==> src/rtl/memory_stage.sv <==
// Memory-access stage: issues loads/stores on a req/gnt/rvalid port and formats load data into MD.
// Latency is 1 cycle for non-memory ops and gnt/rvalid bound for memory ops; ED is stalled until the access completes and writeback can accept it.
module memory_stage #(
  parameter int XLEN        = 32,
  parameter int PC_WIDTH    = 32,
  parameter int INSTR_WIDTH = 32,
  parameter logic [PC_WIDTH-1:0]    NOP_PC     = '0,
  parameter logic [INSTR_WIDTH-1:0] NOP_INSTR  = INSTR_WIDTH'(32'h0000_0013),
  parameter logic                   NOP_COMMIT = 1'b0
) (
  input  logic                   clk_i,
  input  logic                   rst,
  input  logic                   execute_vaild_i,
  input  logic [4:0]             ED_load_op_i,
  input  logic [2:0]             ED_store_op_i,
  input  logic                   ED_sel_reg_i,
  input  logic [XLEN-1:0]        ED_valE_i,
  input  logic [XLEN-1:0]        ED_rs2_data_i,
  input  logic                   ED_need_dstE_i,
  input  logic [4:0]             ED_dstE_i,
  input  logic [PC_WIDTH-1:0]    ED_PC_i,
  input  logic [INSTR_WIDTH-1:0] ED_instr_i,
  input  logic                   ED_commit_i,
  input  logic                   writeback_allow_in_i,
  output logic                   dmem_req_o,
  output logic                   dmem_we_o,
  output logic [XLEN-1:0]        dmem_addr_o,
  output logic [XLEN-1:0]        dmem_wdata_o,
  output logic [3:0]             dmem_be_o,
  input  logic                   dmem_gnt_i,
  input  logic                   dmem_rvalid_i,
  input  logic [XLEN-1:0]        dmem_rdata_i,
  output logic                   memory_allow_in_o,
  output logic                   memory_busy_o,
  output logic                   memory_vaild_o,
  output logic [XLEN-1:0]        MD_valW_o,
  output logic                   MD_need_dstE_o,
  output logic [4:0]             MD_dstE_o,
  output logic [PC_WIDTH-1:0]    MD_PC_o,
  output logic [INSTR_WIDTH-1:0] MD_instr_o,
  output logic                   MD_commit_o
);

  typedef enum logic [1:0] {S_IDLE, S_WAIT_GNT, S_WAIT_RV, S_HOLD} state_t;

  state_t           state_q, state_d;
  logic             is_load, is_store, mem_op, load_vld, done;
  logic [XLEN-1:0]  hold_q, load_raw, load_shifted, load_fmt, valw;
  logic [4:0]       shamt;

  assign is_load  = |ED_load_op_i;
  assign is_store = |ED_store_op_i;
  assign mem_op   = execute_vaild_i & (is_load | is_store);
  assign load_vld = execute_vaild_i & is_load;

  assign dmem_req_o  = mem_op & ((state_q == S_IDLE) | (state_q == S_WAIT_GNT));
  assign dmem_we_o   = is_store;
  assign dmem_addr_o = {ED_valE_i[XLEN-1:2], 2'b00};

  always_comb begin
    dmem_be_o    = 4'b0000;
    dmem_wdata_o = ED_rs2_data_i;
    if (ED_store_op_i[0]) begin
      dmem_be_o    = 4'b0001 << ED_valE_i[1:0];
      dmem_wdata_o = {4{ED_rs2_data_i[7:0]}};
    end else if (ED_store_op_i[1]) begin
      dmem_be_o    = 4'b0011 << {ED_valE_i[1], 1'b0};
      dmem_wdata_o = {2{ED_rs2_data_i[15:0]}};
    end else if (ED_store_op_i[2] | is_load) begin
      dmem_be_o    = 4'b1111;
    end
  end

  always_comb begin
    state_d       = state_q;
    done          = 1'b0;
    memory_busy_o = 1'b0;
    case (state_q)
      S_IDLE, S_WAIT_GNT: begin
        done = execute_vaild_i & ~(is_load | is_store);
        if (dmem_req_o) begin
          memory_busy_o = load_vld;
          if (!dmem_gnt_i) begin
            state_d = S_WAIT_GNT;
          end else if (is_load) begin
            state_d = S_WAIT_RV;
          end else begin
            done    = 1'b1;
            state_d = writeback_allow_in_i ? S_IDLE : S_HOLD;
          end
        end else begin
          state_d = S_IDLE;
        end
      end
      S_WAIT_RV: begin
        memory_busy_o = load_vld;
        if (dmem_rvalid_i) begin
          done    = 1'b1;
          state_d = writeback_allow_in_i ? S_IDLE : S_HOLD;
        end
      end
      S_HOLD: begin
        done = 1'b1;
        if (writeback_allow_in_i) state_d = S_IDLE;
      end
      default: state_d = S_IDLE;
    endcase
  end

  assign memory_allow_in_o = ~execute_vaild_i | (done & writeback_allow_in_i);

  // Once parked in HOLD the memory bus may carry anything, so use the captured word.
  always_comb begin
    load_raw = (state_q == S_HOLD) ? hold_q : dmem_rdata_i;
    if (ED_load_op_i[3] | ED_load_op_i[4]) shamt = {ED_valE_i[1], 4'b0000};
    else if (ED_load_op_i[2])              shamt = 5'd0;
    else                                   shamt = {ED_valE_i[1:0], 3'b000};
    load_shifted = load_raw >> shamt;
    load_fmt     = load_shifted;
    if (ED_load_op_i[0])      load_fmt = {{(XLEN-8){load_shifted[7]}}, load_shifted[7:0]};
    else if (ED_load_op_i[1]) load_fmt = {{(XLEN-16){load_shifted[15]}}, load_shifted[15:0]};
    else if (ED_load_op_i[3]) load_fmt = {{(XLEN-8){1'b0}}, load_shifted[7:0]};
    else if (ED_load_op_i[4]) load_fmt = {{(XLEN-16){1'b0}}, load_shifted[15:0]};
    valw = ED_sel_reg_i ? load_fmt : ED_valE_i;
  end

  always_ff @(posedge clk_i) begin
    if (rst) state_q <= S_IDLE;
    else     state_q <= state_d;
  end

  always_ff @(posedge clk_i) begin
    if (rst) begin
      hold_q         <= '0;
      memory_vaild_o <= 1'b0;
      MD_valW_o      <= '0;
      MD_need_dstE_o <= 1'b0;
      MD_dstE_o      <= '0;
      MD_PC_o        <= NOP_PC;
      MD_instr_o     <= NOP_INSTR;
      MD_commit_o    <= NOP_COMMIT;
    end else begin
      if ((state_q == S_WAIT_RV) && dmem_rvalid_i) hold_q <= dmem_rdata_i;
      if (memory_allow_in_o && execute_vaild_i) begin
        memory_vaild_o <= 1'b1;
        MD_valW_o      <= valw;
        MD_need_dstE_o <= ED_need_dstE_i;
        MD_dstE_o      <= ED_dstE_i;
        MD_PC_o        <= ED_PC_i;
        MD_instr_o     <= ED_instr_i;
        MD_commit_o    <= ED_commit_i;
      end else if (writeback_allow_in_i) begin
        memory_vaild_o <= 1'b0;
        MD_valW_o      <= '0;
        MD_need_dstE_o <= 1'b0;
        MD_dstE_o      <= '0;
        MD_PC_o        <= NOP_PC;
        MD_instr_o     <= NOP_INSTR;
        MD_commit_o    <= NOP_COMMIT;
      end
    end
  end

endmodule

==> config.mk <==
export PLATFORM = ihp-sg13g2
export DESIGN_NAME = memory_stage
export DESIGN_NICKNAME = d
export VERILOG_FILES = /design/src/rtl/memory_stage.sv
export SDC_FILE = /design/constraint.sdc
export NUM_CORES = 1
export LEC_CHECK = 0
export BUFFER_PORTS_ARGS = -buffer_cell sg13g2_buf_2
export CORE_MARGIN = 20
export CORE_UTILIZATION = 45
export CTS_CLUSTER_SIZE = 4
export DETAILED_ROUTE_END_ITERATION = 8
export HOLD_SLACK_MARGIN = 0.15
export PLACE_DENSITY_LB_ADDON = 0.08
export SETUP_SLACK_MARGIN = 0.3
export SLEW_MARGIN = 20
export SYNTH_ARGS = -nofsm -noshare
export SYNTH_HDL_FRONTEND = slang
export SYNTH_SLANG_ARGS = --single-unit
==> constraint.sdc <==
create_clock -name clk_i -period 1.8 [get_ports clk_i]
set_input_delay 0.36 -clock clk_i [delete_from_list [all_inputs] [get_ports clk_i]]
set_output_delay 0.36 -clock clk_i [all_outputs]
set_load 0.03 [all_outputs]
==> results of run 1 <==
## Yosys cell counts, types with 16 or more instances
library cell	instances	share of area, %
sg13g2_mux2_1	25	3.3
sg13g2_o21ai_1	64	4.2
sg13g2_nor2_1	90	4.7
sg13g2_mux4_1	25	6.9
sg13g2_nor2b_1	17	1.1
sg13g2_dfrbpq_1	138	49
sg13g2_a221oi_1	16	1.7
sg13g2_a21oi_1	62	4.1
sg13g2_a22oi_1	80	6.3
sg13g2_buf_1	85	4.5
sg13g2_inv_1	23	0.91
sg13g2_nand2_1	114	6.0
## per-layer routing
metal | up-vias | part of all wire, %
Metal1 | 3940 | -
Metal2 | 3379 | 49
Metal3 | 152 | 48
Metal4 | 2 | 2.8
Metal5 | - | 0.027
## sequential cells by signal, indices dropped and copies added (netlist names)
signal,cells
hold_q,32
MD_PC_o,32
memory_vaild_o,1
MD_need_dstE_o,1
state_q,2
MD_valW_o,32
MD_dstE_o,5
MD_commit_o,1
MD_instr_o,32
## path summary, 6_finish.rpt
kind / endpoint / depth (start not counted)
setup / recovery: dmem_wdata_o[20] / 5
setup reg to reg: MD_valW_o[23]$_SDFFE_PP0P_ / 8
hold / removal: hold_q[1]$_SDFFE_PP0P_ / 3
hold reg to reg: MD_valW_o[20]$_SDFFE_PP0P_ / 2
## power by group through the flow
stage | sequential [mW] | combinational (mW) | clock (mW)
floorplan | 4.26 | 0.433 | 0
CTS | 4.22 | 0.778 | 3.82
global placement | 4.25 | 0.768 | 0
global route | 4.22 | 0.853 | 3.97
finish | 4.22 | 0.789 | 3.79
detailed placement | 4.25 | 0.773 | 0
## tightest hold or removal path: stages
cell and delay [ns]:
sg13g2_buf_2 0.07, sg13g2_nand2_1 0.03, sg13g2_a21oi_1 0.05
## repair_timing
item | 4_1_cts | 5_1_grt
hold endpoints to repair | 0 | 0
setup buffers | 2 | 7
pin swaps | 2 | 1
gates cloned | 0 | 0
resized for setup | 6 | 9
setup endpoints to repair | 22 | 44
## final cells by class
class / instances / area, µm²
clock buffers: 49 / 1504
clock inverters: 10 / 54.43
fillers: 1540 / 10150
inverters: 23 / 125.2
multi-input cells: 547 / 5929
flip-flops and latches: 138 / 6764
tie cells: 140 / 1016
repair buffers: 468 / 4175
## stage by stage
| stage | utilization, % | hold WS (ns) | instance area (µm²) | power, mW |
|---|---|---|---|---|
| after global routing | 65.84 | 0.1552 | 19570 | 9.042 |
| after global placement | 60.15 | 0.2711 | 17880 | 5.021 |
| final | 65.84 | 0.1786 | 19570 | 8.799 |
| after CTS | 65.56 | 0.1539 | 19480 | 8.815 |
| after floorplan | - | 0.2772 | 14830 | 4.697 |
| after detailed placement | 60.15 | 0.2764 | 17880 | 5.027 |
## logic make-up (layout without fill, tap and decap cells)
group	Yosys count	in the layout	synth area share [%]
AOI/OAI and AO/OA	234	234	17.35
buffers and inverters	136	550	8.268
DFF	138	138	48.90
muxes	51	51	10.32
other	2	140	0.1050
and+or+nand+nor	262	262	15.05
==> impl_metrics.json, run 1 <==
{
  "floorplan.initialDensity_pct": 46.53,
  "power.static_leakage_nw": 761.8,
  "worst_hold_path_type": "input port to flip-flop",
  "ys_ff_latch": 138,
  "violations": "fanout limit",
  "maxCapViolations": 0,
  "critical_path_most_common_cell": "sg13g2_buf_2",
  "antennaDiodeCount": 0,
  "routed-via-count": 7473,
  "nets": 1549,
  "vdd.ir_drop.worst_mv": 7.030,
  "route.final.wire_length_um": 40860,
  "setup_tns_ns": 0,
  "ctsLongestPathBuffers": 3,
  "grt_setup_unrepaired": "yes",
  "worst-endpoint-required_ns": 1.44,
  "grt_max_degree": 17,
  "first_global_vias": 7686,
  "worst_setup_path_start_kind": "input port",
  "worst_pin_slew_ns": 0.3791,
  "number_of_clock_sinks": 138,
  "mostFrequentLayoutCells": "sg13g2_buf_2, sg13g2_tiehi, sg13g2_dfrbpq_1, sg13g2_nand2_1, sg13g2_buf_1",
  "crit_family": "buffers and inverters",
  "syn-instance-count": 823,
  "grt_usage_pct": 11.32,
  "netSwitchingPower_mw": 1.628,
  "drc_violation_count_after_routing": 0,
  "dieArea_mm2": 0.04635,
  "fp.dieW_um": 215.3,
  "wl_metal3_um": 19710,
  "timing.reg2reg.setup_slack_ns": 0.35,
  "floorplan_core_area_mm2": 0.02972,
  "gr_metal3_demand_resource_pct": 19.24,
  "finalSetupViolations": 0,
  "final_min_period_over_clock_period_pct": 83.07,
  "ys_dominant_reg_cell": "sg13g2_dfrbpq_1",
  "number_of_max_fanout_violations_in_the_final_report": 1,
  "ys_seq_area_share_pct": 48.90,
  "critical_path.max_stage_delay_ns": 0.24,
  "sequential_group_share_of_total_power_pct": 48.0,
  "drt_pass1_iterations": 4,
  "placementRows": 45,
  "metal4WireLength_um": 1132,
  "synth.cell_area_mm2": 0.01383,
  "p_sw_share_pct": 18.50,
  "grt_antenna_before_repair": 0,
  "fin_skew_ns": 0.007421,
  "p_comb_share_pct": 9.0,
  "port_buffer_count": 355,
  "drive_above_1_share_pct": 32.58,
  "worstSkewPairLatency_ns": 0.37,
  "crit_path_start": "ED_store_op_i[1]",
  "worstPathBufferInverterCount": 3,
  "fin_ws_ns": 0.3048,
  "globalRouteOverflowTotal": 0,
  "routedWlPerCell_um": 29.72,
  "clkTransAtPathRegs_ns": 0.03,
  "area_growth_syn_to_layout_pct": 41.52,
  "cts_tree": "built",
  "numCtsBuffers": 49,
  "finalHoldViolCount": 0,
  "cpMaxStageDelayCell": "sg13g2_buf_1",
  "power.clock.fraction_pct": 43.1,
  "dp_hpwl_um": 34200,
  "slew-limit-headroom_pct": 84.88,
  "finalWorstPathRequiredPeriod_ns": 1.495,
  "gp_congestion": 0.5820,
  "status": "finished with violations",
  "layout_commonest_cell": "sg13g2_buf_2",
  "cts.htree.levels": 5,
  "holdCritStartpoint": "dmem_rdata_i[1]",
  "drtAntennaViolNets": 0,
  "cts_root_buffer": "sg13g2_buf_8",
  "grt_util_metal4_pct": 0.2117,
  "ys_warn_count": 1,
  "timing.critical_path.to_type": "primary output",
  "final-max-slew-violation-count": 0,
  "dp_cells": 1307,
  "critPathArrivalTime_ns": 1.14,
  "detailedPlace.worstSlack_ns": 0.09460,
  "timing.critical_path.fanout_max": 8,
  "cellInternalPower_mw": 7.170,
  "drt-vias-per-instance": 5.435,
  "crit_path_cell_trace": "buf_2 > nor2_1 > buf_1 > mux2_1 > buf_2",
  "nWellTaps": 0,
  "chipHeight_um": 215.3,
  "post_synth_num_cell_types": 31,
  "synthesis.area_per_instance_um2": 16.80,
  "use_metal2_pct": 26.58,
  "floorplan.io_pins": 358,
  "wire_length_on_metal2_um": 20000,
  "worst_r2r_startpoint": "state_q[1]$_SDFFE_PP0P_",
  "finish.cell_count_without_fillers": 1375,
  "post_cts_hold_buffer_count": 0,
  "critPathKind": "input port to primary output",
  "grt_first_pass_wirelength_um": 58120,
  "power-per-cell-area_mw_per_mm2": 449.7,
  "grt_most_used_layer": "Metal2",
  "drt-initial-drc-count": 381,
  "maxClockFrequency_ghz": 0.6688
}
(Power assumes the default switching activity.)
==> inputs of run 2 (changes only) <==
clock period = 1.3 ns   (was 1.8 ns; I/O delays follow)
==> run 2 against run 1 <==
The flow finishes with violations (fanout limit, setup timing). Via count grew 24%. Utilization rose by 17 points. Sequential power up 39%. Clock skew increased by 0.00063 ns. Critical path depth increased by 11. Total power is 47% higher. First-iteration DRC count is 87% higher. Sequential share of layout area down 7.1 points. Highest routed layer unchanged.
==> impl_metrics.json, run 2 (synthesized netlist as in run 1, its figures left out) <==
{
  "status": "finished with violations",
  "violations": "fanout limit, setup timing",
  "cts.htree.levels": 5,
  "drtAntennaViolNets": 0,
  "maxClockFrequency_ghz": 0.6555,
  "drt-vias-per-instance": 5.884,
  "worst_r2r_startpoint": "state_q[1]$_SDFFE_PP0P_",
  "drive_above_1_share_pct": 39.12,
  "finalWorstPathRequiredPeriod_ns": 1.526,
  "gp_congestion": 0.7028,
  "cts_root_buffer": "sg13g2_buf_8",
  "p_sw_share_pct": 19.46,
  "utilization_pct": 83.28,
  "fin_ws_ns": -0.2255,
  "number_of_max_fanout_violations_in_the_final_report": 1,
  "floorplan.io_pins": 358,
  "port_buffer_count": 355,
  "timing.critical_path.to_type": "flip-flop",
  "p_comb_share_pct": 13.3,
  "worst_setup_path_start_kind": "flip-flop",
  "finalHoldViolCount": 0,
  "slew-limit-headroom_pct": 89.79,
  "worstPathBufferInverterCount": 13,
  "floorplan_core_area_mm2": 0.02972,
  "vdd.ir_drop.worst_mv": 59.71,
  "routed-via-count": 9249,
  "antennaDiodeCount": 0,
  "timing.critical_path.fanout_max": 5,
  "critPathKind": "flip-flop to flip-flop",
  "nWellTaps": 0,
  "sequential_group_share_of_total_power_pct": 45.3,
  "worstSkewPairLatency_ns": 0.38,
  "chipHeight_um": 215.3,
  "postPlaceCellArea_mm2": 0.01848,
  "power.clock.fraction_pct": 41.3,
  "crit_path_start": "state_q[1]$_SDFFE_PP0P_",
  "cpMaxStageDelayCell": "sg13g2_dfrbpq_2",
  "fin_skew_ns": 0.008051,
  "grt_usage_pct": 13.81,
  "power.static_leakage_nw": 606.3,
  "dieArea_mm2": 0.04635,
  "route.final.wire_length_um": 53140,
  "cts_tree": "built",
  "placementRows": 45,
  "finalSetupViolations": 104,
  "routedWlPerCell_um": 33.80,
  "drc_violation_count_after_routing": 0,
  "layout.cell_area.non_filler_mm2": 0.02475,
  "final_min_period_over_clock_period_pct": 117.3,
  "nets": 1746,
  "grt_setup_unrepaired": "yes",
  "worst_hold_path_type": "input port to flip-flop",
  "globalRouteOverflowTotal": 0,
  "crit_family": "buffers and inverters",
  "number_of_clock_sinks": 138,
  "detailedPlace.worstSlack_ns": -0.1388,
  "grt_max_degree": 17,
  "area_growth_syn_to_layout_pct": 79.01,
  "worst-endpoint-required_ns": 1.54,
  "floorplan.initialDensity_pct": 46.53,
  "grt_antenna_before_repair": 0,
  "fp.dieW_um": 215.3,
  "critical_path.max_stage_delay_ns": 0.20,
  "power-per-cell-area_mw_per_mm2": 521.1,
  "worst_pin_slew_ns": 0.2559,
  "drt-initial-drc-count": 713,
  "critPathArrivalTime_ns": 1.76,
  "first_global_vias": 9009,
  "final-max-slew-violation-count": 0,
  "dp_hpwl_um": 34930,
  "drt_pass1_iterations": 5,
  "numCtsBuffers": 49,
  "critical_path_most_common_cell": "sg13g2_buf_1",
  "grt_first_pass_wirelength_um": 70620,
  "cellInternalPower_mw": 10.39,
  "layout_commonest_cell": "sg13g2_buf_2",
  "maxCapViolations": 0,
  "crit_path_cell_trace": "buf_8 > buf_16 > o21ai_1 > buf_1 > buf_1 > buf_1 > buf_1 > buf_1 > buf_1 > buf_1 > buf_1 > buf_1 > buf_1 > buf_1 > a21o_1 > a21oi_2",
  "clkTransAtPathRegs_ns": 0.03,
  "ctsLongestPathBuffers": 3,
  "netSwitchingPower_mw": 2.510,
  "mostFrequentLayoutCells": "sg13g2_buf_2, sg13g2_tiehi, sg13g2_dlygate4sd3_1, sg13g2_dfrbpq_1, sg13g2_buf_8",
  "holdCritStartpoint": "ED_valE_i[18]"
}
==> run 2: layout make-up <==
cell class / count / area [µm²]
timing repair buffer: 665 / 8956
sequential: 138 / 6788
multi-input combinational: 547 / 6298
fill: 1012 / 4968
clock buffer: 49 / 1504
tie: 140 / 1016
inverter: 23 / 136.1
clock inverter: 10 / 54.43
==> run 2: metal layers <==
metal / wire [µm] / track usage (%)
Metal2: 27700 / 35.26
Metal4: 3615 / 0.7410
Metal5: 114 / 0
Metal3: 21710 / 20.88
==> run 2: path summary, 6_finish.rpt <==
path	endpoint	slack (ns)	cells after the start
setup / recovery	state_q[0]$_SDFFE_PP0P_	-0.23	16
hold / removal	MD_valW_o[18]$_SDFFE_PP0P_	0.17	4
setup reg to reg	state_q[0]$_SDFFE_PP0P_	-0.23	16
hold reg to reg	MD_valW_o[2]$_SDFFE_PP0P_	0.28	2
==> run 2: worst reg2reg max path, stage by stage (launching register included) <==
cell	delay [ns]
sg13g2_dfrbpq_2	0.20
sg13g2_buf_8	0.09
sg13g2_buf_16	0.07
sg13g2_o21ai_1	0.09
sg13g2_buf_1	0.09
sg13g2_buf_1	0.06
sg13g2_buf_1	0.06
sg13g2_buf_1	0.07
sg13g2_buf_1	0.06
sg13g2_buf_1	0.06
sg13g2_buf_1	0.07
sg13g2_buf_1	0.07
sg13g2_buf_1	0.07
sg13g2_buf_1	0.07
sg13g2_buf_1	0.07
sg13g2_a21o_1	0.11
sg13g2_a21oi_2	0.07
==> run 2: what timing repair did <==
action | in CTS | in global routing
gates resized for setup | 148 | 153
hold endpoints to repair | 127 | 0
pin swaps | 34 | 30
hold buffers | 126 | 0
endpoints found under the setup margin | 172 | 203
setup buffers | 34 | 18
==> run 2: through the flow <==
stage / setup TNS, ns / power [mW] / std cells / hold WS (ns)
finish: -10.50 / 12.90 / 1572 / 0.1750
global route: -17.45 / 13.20 / 1572 / 0.1485
CTS: -0.4686 / 12.68 / 1554 / 0.1501
detailed placement: -7.079 / 7.026 / 1335 / 0.2775
global placement: -6.088 / 7.013 / 1335 / 0.2727
floorplan: 0 / 6.532 / 961 / 0.2772
==> run 2: power groups by stage <==
| stage | sequential (mW) | combinational, mW | clock (mW) |
|---|---|---|---|
| finish | 5.85 | 1.72 | 5.33 |
| global placement | 5.88 | 1.13 | 0 |
| floorplan | 5.90 | 0.628 | 0 |
| detailed placement | 5.88 | 1.14 | 0 |
| CTS | 5.84 | 1.57 | 5.26 |
| global route | 5.85 | 1.81 | 5.54 |
==> inputs of run 3 (changes only) <==
BUFFER_PORTS_ARGS = default   (was -buffer_cell sg13g2_buf_2)
DONT_BUFFER_PORTS = 1   (was default)
==> run 3 against run 2 <==
The run ends with hold timing, fanout limit, setup timing unresolved. Worst setup slack lost 0.034 ns. Non-clock buffer count shrank 383. Critical endpoint unchanged. Die area is the same. Critical path depth is the same. Sequential share of layout area grew 6.7 points. Fmax shrank 2.2%. Register-to-register slack lost 0.03 ns. Combinational power shrank 41%. Worst hold slack lost 0.22 ns. Cell area shrank 20%. Total power shrank 5.6%. Final cell count shrank 24%.
==> impl_metrics.json, run 3 (synthesized netlist as in run 1, its figures left out) <==
{
  "violations": "hold timing, fanout limit, setup timing",
  "timing.reg2reg.setup_slack_ns": -0.26,
  "utilization_pct": 66.81,
  "drt_pass1_iterations": 5,
  "fin_skew_ns": 0.008162,
  "fin_ws_ns": -0.2591,
  "floorplan_core_area_mm2": 0.02972,
  "routedWlPerCell_um": 37.58,
  "power-per-cell-area_mw_per_mm2": 612.9,
  "layout_commonest_cell": "sg13g2_tiehi",
  "maxCapViolations": 0,
  "timing.critical_path.to_type": "flip-flop",
  "cpMaxStageDelayCell": "sg13g2_dfrbpq_2",
  "finalHoldViolCount": 31,
  "vdd.ir_drop.worst_mv": 25.86,
  "grt_usage_pct": 12.42,
  "cts.htree.levels": 5,
  "status": "finished with violations",
  "drc_violation_count_after_routing": 0,
  "nets": 1363,
  "chipHeight_um": 215.3,
  "total_power_mw": 12.17,
  "worst-endpoint-required_ns": 1.54,
  "finalWorstPathRequiredPeriod_ns": 1.559,
  "grt_antenna_before_repair": 0,
  "crit_path_cell_trace": "buf_2 > o21ai_1 > buf_1 > buf_1 > buf_1 > buf_1 > buf_1 > buf_1 > buf_1 > buf_1 > buf_1 > buf_1 > buf_2 > buf_2 > a21o_1 > a21oi_2",
  "cts_root_buffer": "sg13g2_buf_8",
  "critPathArrivalTime_ns": 1.80,
  "drt-vias-per-instance": 6.331,
  "clkTransAtPathRegs_ns": 0.03,
  "antennaDiodeCount": 0,
  "routed-via-count": 7528,
  "ctsLongestPathBuffers": 3,
  "crit_family": "buffers and inverters",
  "hold_slack_ns": -0.04979,
  "multi_input_comb_area_mm2": 0.006105,
  "slew-limit-headroom_pct": 83.66,
  "finalSetupViolations": 96,
  "placementRows": 45,
  "dieArea_mm2": 0.04635,
  "filler_cell_count": 1356,
  "number_of_clock_sinks": 138,
  "port_buffer_count": 0,
  "first_global_vias": 7644,
  "worst_pin_slew_ns": 0.4096,
  "layout.area.seq_mm2": 0.006771,
  "drive_above_1_share_pct": 17.91,
  "finish.cell_count_without_fillers": 1189,
  "dp_hpwl_um": 31510,
  "maxClockFrequency_ghz": 0.6414,
  "floorplan.initialDensity_pct": 46.53,
  "worstPathBufferInverterCount": 13,
  "area_growth_syn_to_layout_pct": 43.59,
  "number_of_max_fanout_violations_in_the_final_report": 1,
  "drtAntennaViolNets": 0,
  "drt-initial-drc-count": 499,
  "critical_path_most_common_cell": "sg13g2_buf_1",
  "final-max-slew-violation-count": 0,
  "final_min_period_over_clock_period_pct": 119.9,
  "worstSkewPairLatency_ns": 0.37,
  "dp_cells": 954,
  "gp_congestion": 0.7025,
  "globalRouteOverflowTotal": 0,
  "grt_max_degree": 116,
  "numCtsBuffers": 49,
  "worst_setup_path_start_kind": "flip-flop",
  "floorplan.io_pins": 358,
  "critPathKind": "flip-flop to flip-flop",
  "setup_tns_ns": -7.015,
  "worst_hold_path_type": "input port to flip-flop",
  "grt_setup_unrepaired": "yes",
  "nWellTaps": 0,
  "grt_first_pass_wirelength_um": 62730,
  "fp.dieW_um": 215.3,
  "critical_path.max_stage_delay_ns": 0.19,
  "mostFrequentLayoutCells": "sg13g2_tiehi, sg13g2_dfrbpq_1, sg13g2_dlygate4sd3_1, sg13g2_nand2_1, sg13g2_a22oi_1",
  "timing.critical_path.fanout_max": 3,
  "cts_tree": "built",
  "post_cts_hold_buffer_count": 123,
  "route.final.wire_length_um": 44690,
  "power.static_leakage_nw": 800.1
}
## run 3: changes by cell type in the layout (fill, tap and decap cells not counted), moves of 12 or more
cell and delta:
sg13g2_a21oi_1 +23, sg13g2_buf_4 -12, sg13g2_nand2_1 +30, sg13g2_buf_16 -18, sg13g2_buf_8 -36, sg13g2_buf_2 -285
sg13g2_buf_1 -29, sg13g2_a21oi_2 -23, sg13g2_nand2_2 -30
## run 3: worst register-to-register path, stage delays in order, from the launching register on
cell and delay, ns:
sg13g2_dfrbpq_2 0.19, sg13g2_buf_2 0.08, sg13g2_o21ai_1 0.14, sg13g2_buf_1 0.10
sg13g2_buf_1 0.07, sg13g2_buf_1 0.06, sg13g2_buf_1 0.06, sg13g2_buf_1 0.06
sg13g2_buf_1 0.07, sg13g2_buf_1 0.07, sg13g2_buf_1 0.07, sg13g2_buf_1 0.07
sg13g2_buf_1 0.07, sg13g2_buf_2 0.08, sg13g2_buf_2 0.07, sg13g2_a21o_1 0.12
sg13g2_a21oi_2 0.07
## run 3: area by class of cell
type / count / share of cell area [%]
Inverter: 23 / 0.6671
Tie cell: 140 / 5.117
Clock inverter: 10 / 0.2741
Timing Repair Buffer: 282 / 21.51
Multi-Input combinational cell: 547 / 30.75
Clock buffer: 49 / 7.576
Sequential cell: 138 / 34.10
## run 3: through the flow
stage	hold slack (ns)	instance area (µm²)	worst slack, ns
floorplan	0.2772	15050	0.02051
CTS	-0.03960	19420	-0.1029
global route	-0.05398	19860	-0.3631
global placement	0.2868	15010	-0.07363
detailed placement	0.2922	15020	-0.2173
finish	-0.04979	19860	-0.2591
## run 3: worst paths after layout
check,startpoint,to,depth (start not counted)
min reg2reg,hold_q[2]$_SDFFE_PP0P_,hold_q[2]$_SDFFE_PP0P_,2
min,rst,hold_q[14]$_SDFFE_PP0P_,1
max,state_q[0]$_SDFFE_PP0P_,state_q[0]$_SDFFE_PP0P_,16
max reg2reg,state_q[0]$_SDFFE_PP0P_,state_q[0]$_SDFFE_PP0P_,16
## run 3: timing repair
action                     4_1_cts  5_1_grt
hold endpoints to repair       138      113
setup endpoints to repair      143      159
gates resized for setup         82       53
setup buffers                   35       14
pin swaps                       23       25
## run 3: routing by layer
metal	track usage (%)	part of all wire, %	routed length (µm)	vias to the layer above
Metal3	19.63	45	19960	341
Metal4	0.8949	5.7	2545	2
Metal5	0	0.056	25	-
Metal2	30.39	50	22150	3606
Metal1	-	-	-	3579
## run 3: report_power, final
part | switching, mW | internal, mW
Sequential | 0.0584 | 5.82
Combinational | 0.484 | 0.528
Clock | 1.61 | 3.67
Total | 2.16 | 10.0
